## src/rtl/async_fifo_rd_drain.sv

```systemverilog
// Read-side drain for the async FIFO: issues credit-limited pops, absorbs the
// fixed read latency in a small skid buffer and re-presents words as a stream.
module async_fifo_rd_drain #(
  parameter int DWIDTH = 8,
  parameter int RD_LAT = 1,
  parameter int CWIDTH = 16
) (
  input  logic              rclk,
  input  logic              reset,
  input  logic              empty,
  output logic              pop,
  input  logic [DWIDTH-1:0] rdata,
  input  logic              drain_en,
  output logic              out_valid,
  output logic [DWIDTH-1:0] out_data,
  input  logic              out_ready,
  output logic [CWIDTH-1:0] pop_cnt,
  output logic              idle
);

  localparam int DEPTH = RD_LAT + 2;
  localparam int AW    = $clog2(DEPTH);
  localparam int OW    = $clog2(DEPTH + 1);
  localparam logic [OW:0]   DEPTH_W  = (OW + 1)'(DEPTH);
  localparam logic [AW-1:0] LAST_PTR = AW'(DEPTH - 1);

  logic [DWIDTH-1:0] mem_q [DEPTH];
  logic [DWIDTH-1:0] mem_d [DEPTH];
  logic [AW-1:0]     rptr_q, rptr_d;
  logic [AW-1:0]     wptr_q, wptr_d;
  logic [OW-1:0]     occ_q, occ_d;
  logic [RD_LAT-1:0] vld_q, vld_d;
  logic [CWIDTH-1:0] pop_cnt_q, pop_cnt_d;

  logic [OW-1:0] inflight;
  logic          capture;
  logic          xfer;

  function automatic logic [AW-1:0] next_ptr(input logic [AW-1:0] p);
    return (p == LAST_PTR) ? '0 : p + 1'b1;
  endfunction

  always_comb begin
    inflight = '0;
    for (int i = 0; i < RD_LAT; i++) begin
      inflight = inflight + OW'(vld_q[i]);
    end
  end

  // Every word already popped has a reserved slot, so a capture never overflows
  // the buffer and pop has no path from out_ready.
  assign pop = drain_en & ~empty & ~reset &
               (({1'b0, occ_q} + {1'b0, inflight}) < DEPTH_W);

  // Stream handshake: a word moves on an rclk edge where out_valid and out_ready
  // are both high; while out_valid=1 and out_ready=0, out_valid/out_data hold.
  assign out_valid = (occ_q != '0);
  assign out_data  = mem_q[rptr_q];
  assign xfer      = out_valid & out_ready;
  assign capture   = vld_q[RD_LAT-1];
  assign idle      = (occ_q == '0) && (inflight == '0);
  assign pop_cnt   = pop_cnt_q;

  always_comb begin
    vld_d    = '0;
    vld_d[0] = pop;
    for (int i = 1; i < RD_LAT; i++) begin
      vld_d[i] = vld_q[i-1];
    end

    mem_d  = mem_q;
    wptr_d = wptr_q;
    if (capture) begin
      mem_d[wptr_q] = rdata;
      wptr_d        = next_ptr(wptr_q);
    end

    rptr_d = xfer ? next_ptr(rptr_q) : rptr_q;

    unique case ({capture, xfer})
      2'b10:   occ_d = occ_q + 1'b1;
      2'b01:   occ_d = occ_q - 1'b1;
      default: occ_d = occ_q;
    endcase

    pop_cnt_d = pop_cnt_q + CWIDTH'(pop);
  end

  always_ff @(posedge rclk or posedge reset) begin
    if (reset) begin
      for (int i = 0; i < DEPTH; i++) begin
        mem_q[i] <= '0;
      end
      rptr_q    <= '0;
      wptr_q    <= '0;
      occ_q     <= '0;
      vld_q     <= '0;
      pop_cnt_q <= '0;
    end else begin
      mem_q     <= mem_d;
      rptr_q    <= rptr_d;
      wptr_q    <= wptr_d;
      occ_q     <= occ_d;
      vld_q     <= vld_d;
      pop_cnt_q <= pop_cnt_d;
    end
  end

endmodule

```

## config.mk

```make
export PLATFORM = ihp-sg13g2
export DESIGN_NAME = async_fifo_rd_drain
export DESIGN_NICKNAME = d
export VERILOG_FILES = /design/src/rtl/async_fifo_rd_drain.sv
export SDC_FILE = /design/constraint.sdc
export NUM_CORES = 1
export LEC_CHECK = 0
export BUFFER_PORTS_ARGS = -buffer_cell sg13g2_buf_2
export CAP_MARGIN = 20
export CELL_PAD_IN_SITES_DETAIL_PLACEMENT = 0
export CELL_PAD_IN_SITES_GLOBAL_PLACEMENT = 1
export CORE_MARGIN = 20
export CORE_UTILIZATION = 49
export DETAILED_ROUTE_END_ITERATION = 10
export GPL_ROUTABILITY_DRIVEN = 0
export PLACE_DENSITY = 0.91
export SLEW_MARGIN = 20
export SYNTH_ARGS = -nofsm -noshare
export SYNTH_HDL_FRONTEND = slang
export SYNTH_SLANG_ARGS = --single-unit
export TNS_END_PERCENT = 5
```

## constraint.sdc

```tcl
create_clock -name rclk -period 1.69 [get_ports rclk]
set_input_delay 0.169 -clock rclk [delete_from_list [all_inputs] [get_ports rclk]]
set_output_delay 0.169 -clock rclk [all_outputs]
set_load 0.02 [all_outputs]
```

## ihp-sg13g2_excerpts/config.mk

```make
# From ihp-sg13g2/config.mk (excerpt)
# The design's config.mk overrides what is set with ?=.
export DONT_USE_CELLS += \
sg13g2_lgcp_1 \
sg13g2_sighold \
sg13g2_slgcp_1 \
sg13g2_dfrbp_2
export IO_PLACER_V ?= Metal2
export IO_PLACER_H ?= Metal3
export CORE_MARGIN ?= 17.5
export PLACE_DENSITY ?= 0.65
export MIN_ROUTING_LAYER    ?= Metal2
export MAX_ROUTING_LAYER    ?= Metal5
```

## ihp-sg13g2_excerpts/tech.lef

```lef
# From ihp-sg13g2/lef/sg13g2_tech.lef (excerpt)
LAYER Metal1
  TYPE ROUTING ;
  DIRECTION HORIZONTAL ;
  PITCH 0.42 ;
  WIDTH 0.16 ;
END Metal1
LAYER Metal2
  TYPE ROUTING ;
  DIRECTION VERTICAL ;
  PITCH 0.48 ;
  WIDTH 0.20 ;
END Metal2
LAYER Metal3
  TYPE ROUTING ;
  DIRECTION HORIZONTAL ;
  PITCH 0.42 ;
  WIDTH 0.20 ;
END Metal3
LAYER Metal4
  TYPE ROUTING ;
  DIRECTION VERTICAL ;
  PITCH 0.48 ;
  WIDTH 0.20 ;
END Metal4
LAYER Metal5
  TYPE ROUTING ;
  DIRECTION HORIZONTAL ;
  PITCH 0.42 ;
  WIDTH 0.20 ;
END Metal5
# From ihp-sg13g2/lef/sg13g2_stdcell.lef (excerpt)
SITE CoreSite
  CLASS CORE ;
  SIZE 0.48 BY 3.78 ;
END CoreSite
```

## ihp-sg13g2_excerpts/setRC.tcl

```tcl
# From ihp-sg13g2/setRC.tcl (excerpt)
# Resistance in kohm and capacitance in pF, per um of wire. Final timing uses extracted values instead.
set_layer_rc -layer Metal2 -resistance 2.53519E-03 -capacitance 1.69121E-04
set_layer_rc -layer Metal3 -resistance 1.54329E-03 -capacitance 1.82832E-04
set_layer_rc -layer Metal4 -resistance 6.31424E-04 -capacitance 1.66454E-04
set_layer_rc -layer Metal5 -resistance 6.84051E-04 -capacitance 8.57431E-05
set_wire_rc -signal -resistance 2.07259E-03 -capacitance 1.73072E-04
set_wire_rc -clock -resistance 2.48603E-03 -capacitance 1.44812E-04
```

## ihp-sg13g2_excerpts/cells.lib

```liberty
/* An excerpt, not the whole library; the values are those that the flow read. Cells: for some kinds
   of gate, the type with the most instances after synthesis. It also covers part of the worst setup
   path after layout. Delay tables are given for some arcs of that path, cut to the rows and columns
   near its slews and loads. The other tables are samples, cut to their first index points. Other
   cells, attributes and tables are omitted. */
/* ihp-sg13g2/lib/sg13g2_stdcell_typ_1p20V_25C.lib */
library (sg13g2_stdcell_typ_1p20V_25C) {
  delay_model : table_lookup;
  capacitive_load_unit (1,pf);
  leakage_power_unit : "1pW";
  time_unit : "1ns";
  voltage_unit : "1V";
  nom_temperature : 25;
  nom_voltage : 1.2;
  operating_conditions (sg13g2_stdcell_typ_1p20V_25C) {
    process : 1;
    temperature : 25;
    voltage : 1.2;
  }
  power_lut_template (POWER_7x7ds1) {
    variable_1 : input_transition_time;
    variable_2 : total_output_net_capacitance;
  }
  lu_table_template (TIMING_DELAY_7x7ds1) {
    variable_1 : input_net_transition;
    variable_2 : total_output_net_capacitance;
  }
  power_lut_template (passive_POWER_7x1ds1) {
    variable_1 : input_transition_time;
  }
  cell (sg13g2_a21oi_1) {
    area : 9.072;
    pin (Y) {
      direction : "output";
      function : "!((A1*A2)+B1)";
      timing () {
        related_pin : "A1";
        timing_sense : negative_unate;
        timing_type : combinational;
        cell_fall (TIMING_DELAY_7x7ds1) {
          index_1 ("0.0186, 0.0966, 0.174, 0.3294");
          index_2 ("0.001, 0.0234");
          values ( \
            "0.0394872, 0.134277", \
            "0.0686326, 0.176287", \
            "0.0868663, 0.213236", \
            "0.112125, 0.271752" \
          );
        }
      }
    }
    pin (A1) {
      direction : "input";
      capacitance : 0.00301392;
      rise_capacitance : 0.00298592;
      fall_capacitance : 0.00304192;
    }
    pin (A2) {
      direction : "input";
      capacitance : 0.00304949;
      rise_capacitance : 0.00309582;
      fall_capacitance : 0.00300316;
    }
    pin (B1) {
      direction : "input";
      capacitance : 0.00287829;
      rise_capacitance : 0.0029488;
      fall_capacitance : 0.00280779;
    }
  }
  cell (sg13g2_buf_1) {
    area : 7.2576;
    pin (X) {
      direction : "output";
      function : "A";
      timing () {
        related_pin : "A";
        timing_sense : positive_unate;
        timing_type : combinational;
        cell_rise (TIMING_DELAY_7x7ds1) {
          index_1 ("0.0966, 0.174");
          index_2 ("0.001, 0.0234, 0.039, 0.0648");
          values ( \
            "0.0829743, 0.149228, 0.192875, 0.26469", \
            "0.103788, 0.170779, 0.214343, 0.286279" \
          );
        }
      }
    }
    pin (A) {
      direction : "input";
      capacitance : 0.00226339;
      rise_capacitance : 0.00229273;
      fall_capacitance : 0.00223405;
    }
  }
  cell (sg13g2_buf_2) {
    area : 9.072;
    pin (X) {
      direction : "output";
      function : "A";
      timing () {
        related_pin : "A";
        timing_sense : positive_unate;
        timing_type : combinational;
        cell_rise (TIMING_DELAY_7x7ds1) {
          index_1 ("0.0966, 0.174");
          index_2 ("0.001, 0.0468");
          values ( \
            "0.0935084, 0.164723", \
            "0.117733, 0.190429" \
          );
        }
      }
    }
    pin (A) {
      direction : "input";
      capacitance : 0.00261926;
      rise_capacitance : 0.002663;
      fall_capacitance : 0.00257552;
    }
  }
  cell (sg13g2_dfrbpq_1) {
    area : 48.9888;
    cell_leakage_power : 510.516;
    pin (Q) {
      direction : "output";
      function : "IQ";
      timing () {
        related_pin : "CLK";
        timing_sense : non_unate;
        timing_type : rising_edge;
        cell_rise (TIMING_DELAY_7x7ds1) {
          index_1 ("0.0186, 0.0966, 0.174");
          index_2 ("0.0234, 0.039");
          values ( \
            "0.221556, 0.264872", \
            "0.259702, 0.303134", \
            "0.28525, 0.328671" \
          );
        }
      }
    }
    pin (CLK) {
      direction : "input";
      capacitance : 0.00276968;
      rise_capacitance : 0.00296935;
      fall_capacitance : 0.00253673;
      internal_power () {
        rise_power (passive_POWER_7x1ds1) {
          index_1 ("0.0186, 0.0966");
          values ( \
            "0.0110468, 0.0106605" \
          );
        }
      }
    }
    pin (D) {
      direction : "input";
      capacitance : 0.00141962;
      rise_capacitance : 0.00140953;
      fall_capacitance : 0.00142972;
    }
    pin (RESET_B) {
      direction : "input";
      capacitance : 0.00508666;
      rise_capacitance : 0.00509659;
      fall_capacitance : 0.00507838;
    }
    ff (IQ,IQN) {
      clear : "RESET_B'";
      clocked_on : "CLK";
      next_state : "D";
    }
  }
  cell (sg13g2_mux2_1) {
    area : 18.144;
    cell_leakage_power : 246.339;
    pin (X) {
      direction : "output";
      function : "(!S*A0)+(S*A1)";
      internal_power () {
        related_pin : "S";
        rise_power (POWER_7x7ds1) {
          index_1 ("0.0186, 0.0966, 0.174");
          index_2 ("0.001, 0.0234, 0.039");
          values ( \
            "0.00907677, 0.00945737, 0.00948487", \
            "0.00898543, 0.00934673, 0.00940513", \
            "0.00895423, 0.00924473, 0.00930633" \
          );
        }
      }
    }
    pin (A0) {
      direction : "input";
      capacitance : 0.00278055;
      rise_capacitance : 0.00282301;
      fall_capacitance : 0.00273808;
    }
    pin (A1) {
      direction : "input";
      capacitance : 0.00288461;
      rise_capacitance : 0.0029269;
      fall_capacitance : 0.00284232;
    }
    pin (S) {
      direction : "input";
      capacitance : 0.00505031;
      rise_capacitance : 0.00509659;
      fall_capacitance : 0.00500403;
    }
  }
  cell (sg13g2_nand2_1) {
    area : 7.2576;
    cell_leakage_power : 81.2456;
    pin (Y) {
      direction : "output";
      function : "!(A*B)";
    }
    pin (A) {
      direction : "input";
      capacitance : 0.00288593;
      rise_capacitance : 0.00292764;
      fall_capacitance : 0.00284422;
    }
    pin (B) {
      direction : "input";
      capacitance : 0.00297812;
      rise_capacitance : 0.00309603;
      fall_capacitance : 0.0028602;
    }
  }
  cell (sg13g2_nor2b_1) {
    area : 9.072;
    cell_leakage_power : 130.258;
    pin (Y) {
      direction : "output";
      function : "!(A+!B_N)";
    }
    pin (A) {
      direction : "input";
      capacitance : 0.00292348;
      rise_capacitance : 0.00299738;
      fall_capacitance : 0.00284958;
    }
    pin (B_N) {
      direction : "input";
      capacitance : 0.00226593;
      rise_capacitance : 0.00229613;
      fall_capacitance : 0.00223574;
    }
  }
  cell (sg13g2_o21ai_1) {
    area : 9.072;
    pin (Y) {
      direction : "output";
      function : "!((A1+A2)*B1)";
      timing () {
        related_pin : "A2";
        timing_sense : negative_unate;
        timing_type : combinational;
        cell_rise (TIMING_DELAY_7x7ds1) {
          index_1 ("0.0186, 0.0966, 0.174");
          index_2 ("0.001, 0.0234");
          values ( \
            "0.0584838, 0.216364", \
            "0.0878974, 0.251992", \
            "0.108542, 0.286795" \
          );
        }
      }
    }
    pin (A1) {
      direction : "input";
      capacitance : 0.00337155;
      rise_capacitance : 0.00346418;
      fall_capacitance : 0.00327892;
    }
    pin (A2) {
      direction : "input";
      capacitance : 0.0033406;
      rise_capacitance : 0.00352754;
      fall_capacitance : 0.00315366;
    }
    pin (B1) {
      direction : "input";
      capacitance : 0.00320963;
      rise_capacitance : 0.00329962;
      fall_capacitance : 0.00311964;
    }
  }
}
```

Word-level counts from Yosys, hierarchy flattened
Cells that the tools add are included.
{"block": "totals", "reg_bits": 47, "latchBits": 0, "ram_bits": 0, "mem_bits_ro": 0, "input_bits": 13, "output_inout_bits": 27, "word_cells": 45, "mem_count": 0}
{"block": "classes", "addsub": 6, "multipliers": 0, "div": 0, "magnitude_cmp": 4, "eq_ne": 4, "shifts": 0, "n_mux": 9, "bitwise": 8, "reduce_logical": 6}
{"operator": "bitwise mux 24 bit", "n": 1}
{"operator": "two-way mux 8 bit", "n": 3}
{"operator": "adder 16 x 1 -> 16 bit", "n": 1}
{"operator": "binary-select mux 8 bit (select 2 bit)", "n": 1}
{"operator": "demux 8 bit (select 2 bit)", "n": 1}
{"operator": "adder 2 x 1 -> 2 bit (second input constant)", "n": 3}
{"operator": "== test 2 bit (second input constant)", "n": 3}
{"operator": ">= comparator 3 bit (second input constant)", "n": 2}
{"operator": "NOT 2 -> 3 bit", "n": 2}
{"operator": "bitwise AND 1 bit", "n": 4}
{"operator": "logical NOT 2 bit", "n": 2}
{"operator": "two-way mux 2 bit", "n": 2}
{"operator": "case mux 2 bit (2 select lines)", "n": 1}
{"operator": "nonzero test 2 bit", "n": 2}
{"operator": "adder 2 x 1 -> 3 bit", "n": 1}
{"operator": "< comparator 3 x 1 -> 1 bit (second input constant)", "n": 1}
{"operator": "< comparator 3 x 2 -> 1 bit (second input constant)", "n": 1}
{"operator": "== test 2 x 1 -> 1 bit (second input constant)", "n": 1}
{"operator": "logical AND 1 bit", "n": 2}
{"operator": "NOT 1 bit", "n": 2}
{"operator": "subtractor 2 x 1 -> 2 bit (second input constant)", "n": 1}

Longest topological paths before layout
{"block": "logic_depth", "word_depth": 6, "ltp_mapped": 6, "ltp_nobuf": 4}

Worst setup path before layout
OpenSTA, ideal clock, no wires.
{"block": "synth_path", "path_kind": "register to register", "startpoint": "register pop_cnt_q[0], in the netlist pop_cnt[0]", "endpoint": "register pop_cnt_q[11], in the netlist pop_cnt[11]", "setup_ps": 125, "arrival_time_ps": 897, "required_time_ps": 1565, "slack_ps": 668, "path_stages_with_launch": 6, "n_path_buf": 1, "synth_period_minus_slack_ps": 1022, "cell_sequence": "dfrbpq_1 > nor2b_1 > nand4_1 > buf_4 > nor4_2 > xor2_1"}
{"block": "synth_between", "elab_chain_cells": 1}
{"element": "start, declared", "line_no": "33", "source": "logic [CWIDTH-1:0] pop_cnt_q, pop_cnt_d;"}
{"element": "start signal, assigned", "line_no": "105", "source": "pop_cnt_q <= pop_cnt_d;"}
{"element": "adder 16 x 1 -> 16 bit", "line_no": "86", "source": "pop_cnt_d = pop_cnt_q + CWIDTH'(pop);"}
{"element": "via pop_cnt_d[11]", "line_no": "33"}
The timed path passes the listed nets, and every way through them passes these cells.
A chain may end at the register's enable or synchronous reset.

Worst setup path in the final report
{"block": "layout_path", "startpoint": "register rptr_q[1]", "endpoint": "output out_data[1]"}
{"block": "layout_between", "elab_chain_cells": 4}
{"element": "start, declared", "line_no": "29", "source": "logic [AW-1:0] rptr_q, rptr_d;"}
{"element": "start signal, assigned", "line_no": "101", "source": "rptr_q <= rptr_d;"}
{"element": "NOT 2 -> 3 bit (not written as such)", "line_no": "58", "source": "assign out_data = mem_q[rptr_q];"}
{"element": "binary-select mux 8 bit (select 2 bit)", "line_no": "58"}
{"element": "two-way mux 8 bit (not written as such) (2 in series)", "line_no": "58"}
{"element": "end, declared", "line_no": "15", "source": "output logic [DWIDTH-1:0] out_data,"}
Every way passes these cells. The select of a mux whose other input is x is not followed.

Cells and area after synthesis, for the excerpt's cell types
{"lib_cell": "dfrbpq_1", "n": 47, "area_um2": 2302.5}
{"lib_cell": "mux2_1", "n": 25, "area_um2": 453.6}
{"lib_cell": "nor2b_1", "n": 14, "area_um2": 127.0}
{"lib_cell": "nand2_1", "n": 13, "area_um2": 94.3}
{"lib_cell": "o21ai_1", "n": 12, "area_um2": 108.9}
{"lib_cell": "a21oi_1", "n": 10, "area_um2": 90.7}
{"lib_cell": "buf_1", "n": 6, "area_um2": 43.5}
{"lib_cell": "other types (18)", "n": 63, "area_um2": 713.1}
{"lib_cell": "total", "n": 190, "area_um2": 3933.6}

Slew, load and delay along the final worst setup path
With extracted wires. A load is pins plus wire; the timer also models wire resistance, so a delay can differ from the table's value at that load.
{"block": "layout_launch", "path_kind": "register to output", "launch_clk_at_ns": 0.2297}
{"lib_cell": "dfrbpq_1", "pins": "CLK -> Q", "edge_in_out": "rise -> rise", "input_wire_delay_ns": 0.0000, "input_slew_ns": 0.0440, "fanout": 6, "load_cap_pF": 0.0240, "cell_delay_ns": 0.2355, "out_arrival_ns": 0.4651}
{"lib_cell": "buf_1", "pins": "A -> X", "edge_in_out": "rise -> rise", "input_wire_delay_ns": 0.0002, "input_slew_ns": 0.1034, "fanout": 7, "load_cap_pF": 0.0264, "cell_delay_ns": 0.1595, "out_arrival_ns": 0.6248}
{"lib_cell": "buf_1", "pins": "A -> X", "edge_in_out": "rise -> rise", "input_wire_delay_ns": 0.0003, "input_slew_ns": 0.1140, "fanout": 8, "load_cap_pF": 0.0339, "cell_delay_ns": 0.1831, "out_arrival_ns": 0.8082}
{"lib_cell": "a21oi_1", "pins": "A1 -> Y", "edge_in_out": "rise -> fall", "input_wire_delay_ns": 0.0006, "input_slew_ns": 0.1439, "fanout": 1, "load_cap_pF": 0.0043, "cell_delay_ns": 0.0972, "out_arrival_ns": 0.9059}
{"lib_cell": "o21ai_1", "pins": "A2 -> Y", "edge_in_out": "fall -> rise", "input_wire_delay_ns": 0.0000, "input_slew_ns": 0.0652, "fanout": 1, "load_cap_pF": 0.0062, "cell_delay_ns": 0.1136, "out_arrival_ns": 1.0195}
{"lib_cell": "buf_2", "pins": "A -> X", "edge_in_out": "rise -> rise", "input_wire_delay_ns": 0.0001, "input_slew_ns": 0.1036, "fanout": 1, "load_cap_pF": 0.0236, "cell_delay_ns": 0.1306, "out_arrival_ns": 1.1502}
{"block": "layout_path_end", "arrival_time_ns": 1.1506, "required_time_ns": 1.5210, "slack_ns": 0.3704}

==> run metrics <==
Synth top area share 58.5%; Nets 263; crit end category primary output; Mean Syn Cell Area 20.7 µm²; status finished clean; Die ar. roughly 17,000 µm²; CTS root buffer buf_4; Synth cell types 25; CP bufs+invs 3; Detailed Route WL slightly below 6 mm; Crit path arrival time roughly 1.2 ns; share of layout cells above drive strength 1 21.3%; gr busiest metal Metal2; max-fanout violation count 0; synthesized flop and latch total 47; CTS tree done; Pleak 208 nW; crit path kind reg -> out; CP max stage delay 0.24 ns; Resize count post-CTS 0; DRC Markers 0; first-pass GRT wire length 9.41 mm; Metal2 GRT Util 12.5%; sequential fraction of design power a little over three fifths; Worst R2R Start capture$_DFF_PP0_; number of setup buffers added after CTS 0; DRT Pass-1 Iters 4; Most used DFF post-synth dfrbpq_1; Tap Cells 0; Crit path required time roughly 1.5 ns; synth-to-layout area growth 13.5%; DP HPWL 4.65 mm; Fillers 389; fmax 758 MHz; Final ANT Viol Nets 0; Max IR drop VDD 3280 µV; Net Count, Synth 203; hold buffer count at cts 0; Setup violations, final 0; largest net degree at the start of global routing 9; CP startpoint kind register; top cell family by delay on the critical path buffers and inverters; worst path cell trace buf_1 -> buf_1 -> a21oi_1 -> o21ai_1 -> buf_2; pre-CTS setup slack 0.430 ns; most frequent CP cell buf_1; Initial DRC Count 39; number of global-route vias before repair 1,504; final global-route overflow total 0; Switch Pwr between 0.7 and 0.8 mW; Die Wd roughly 130 µm; Overall Power 3.42 mW; # H-tree levels 3; Final Hold Slack about 0.14 ns; fin crit share 78.1%; cts bufs inserted 9; Worst-path clk slew about 0.04 ns; RSZ-0062 raised after global routing false; Clock Sinks 47; initial antenna violation count 0; Mapped Cells 190; final setup margin 0.370 ns; pwr dens 765 nW/µm²; Synth Cell Area between 3000 and 4000 µm²; I/O pin count 40; Metal4 Resource Use GR 0%; clock buffer depth 2; CP Launch Point rptr_q[1]$_DFFE_PP0P_; Die Ht 130 µm; Via-to-Cell Ratio roughly 5.6; Slowest-stage cell, CP dfrbpq_1; worst-path fanout max 8; worst hold start rdata[0]; drt wl/cell 23.7 µm; Skew-Pair Late Insertion Delay 0.23 ns; Switching Fraction 23.3%; Overall Global Routing Usage between 5 and 6%; sequential area share after synthesis 58.5%; multi-input logic area about 1500 µm²; Fin. Hold Viols 0; port bufs 39; Slew HR 84.2%; Global Route Metal3 Usage about 9.0%; Synth area leaders dfrbpq_1 (59%), mux2_1 (12%), xor2_1 (3.3%); diodes inserted 0; routed via count 1,391; Logic pwr share 24.5%; max-slew violation count 0; Worst Max-Slew Pin Slew 0.397 ns; Worst Hold Class in -> reg; clock skew 0.00445 ns; largest area contributor in the netlist dfrbpq_1; Setup TNS 0 ns; # Max-Cap Violations 0; core area 7420 µm²; Ys Warns 1; internal power between 2 and 3 mW; FF/Latch Area 2300 µm²; starting density of the core between 50% and 60%; clock power share 12.5%; Final min period 1.32 ns; FP Rows 22; Finished Core Util 60.1%
-- sequential cells by signal (all words and copies together) (netlist names) --
register,flops
mem_q,24
pop_cnt,16
occ_q,2
rptr_q,2
wptr_q,2
capture,1
-- per-stage QoR --
stage	instances	area, µm²
after global routing	249	4470
final	249	4470
after global placement	239	4330
after detailed placement	239	4330
after CTS	249	4470
after floorplan	190	3930
-- per-layer routing --
metal	wire, µm	share of wire, %
Metal5	0	0
Metal4	37	0.63
Metal3	2810	48
Metal2	3060	52
-- cell type report --
class                           instances  area share (%)
Clock buffer                            9            2.93
Clock inverter                          1           0.122
Inverter                               10            1.22
Multi-Input combinational cell        124            33.2
Sequential cell                        47            51.6
Timing Repair Buffer                   58            11.0
-- layout by cell type (no fill, tap or decap) --
| cell | count |
|---|---|
| buf_4 | 9 |
| xor2_1 | 9 |
| nor4_1 | 3 |
| and2_1 | 3 |
| nand4_1 | 3 |
| or2_1 | 1 |
| nor2_1 | 4 |
| o21ai_1 | 12 |
| nand3b_1 | 1 |
| and3_1 | 2 |
| buf_1 | 19 |
| a21o_1 | 1 |
| xnor2_1 | 8 |
| nand2_1 | 13 |
| nor3_1 | 2 |
| a21oi_1 | 10 |
| nand3_1 | 5 |
| nand2b_1 | 3 |
| nor4_2 | 1 |
| buf_2 | 39 |
| mux2_1 | 25 |
| dfrbpq_1 | 47 |
| nor2b_1 | 14 |
| nor3_2 | 4 |
| inv_1 | 11 |
-- synth_stat cells (all sizes together) (5+ instances only) --
library cell	n
buf	9
nand2	13
mux2	25
o21ai	12
xor2	9
inv	10
xnor2	8
dfrbpq	47
nand3	5
nor2b	14
a21oi	10
nor3	6
-- logic make-up after synthesis --
logic type / count (synthesis) / share of synthesized area (%)
DFF: 47 / 58.5
buffers and inverters: 19 / 3.83
and+or+nand+nor: 59 / 14.4
AOI/OAI and AO/OA: 23 / 5.40
xor gates and xnor gates: 17 / 6.27
muxes: 25 / 11.5
-- power by group through the flow --
| stage | sequential (mW) | clock [mW] | combinational [mW] |
|---|---|---|---|
| after detailed placement | 2.18 | 0 | 0.849 |
| after global placement | 2.17 | 0 | 0.836 |
| after floorplan | 2.15 | 0 | 0.563 |
| after CTS | 2.16 | 0.439 | 0.855 |
| final | 2.15 | 0.426 | 0.837 |
| after global routing | 2.19 | 0.481 | 0.929 |
-- final timing paths --
check | endpoint | slack (ns) | cells after the start
max | out_data[1] | 0.37 | 5
min | mem_q[8]$_DFFE_PP0P_ | 0.14 | 2
max reg2reg | pop_cnt[10]$_DFF_PP0_ | 0.41 | 6
min reg2reg | pop_cnt[15]$_DFF_PP0_ | 0.29 | 1
max in group asynchronous | mem_q[10]$_DFFE_PP0P_ | 1.02 | 4
min in group asynchronous | capture$_DFF_PP0_ | 0.18 | 2
(Power assumes the default switching activity.)
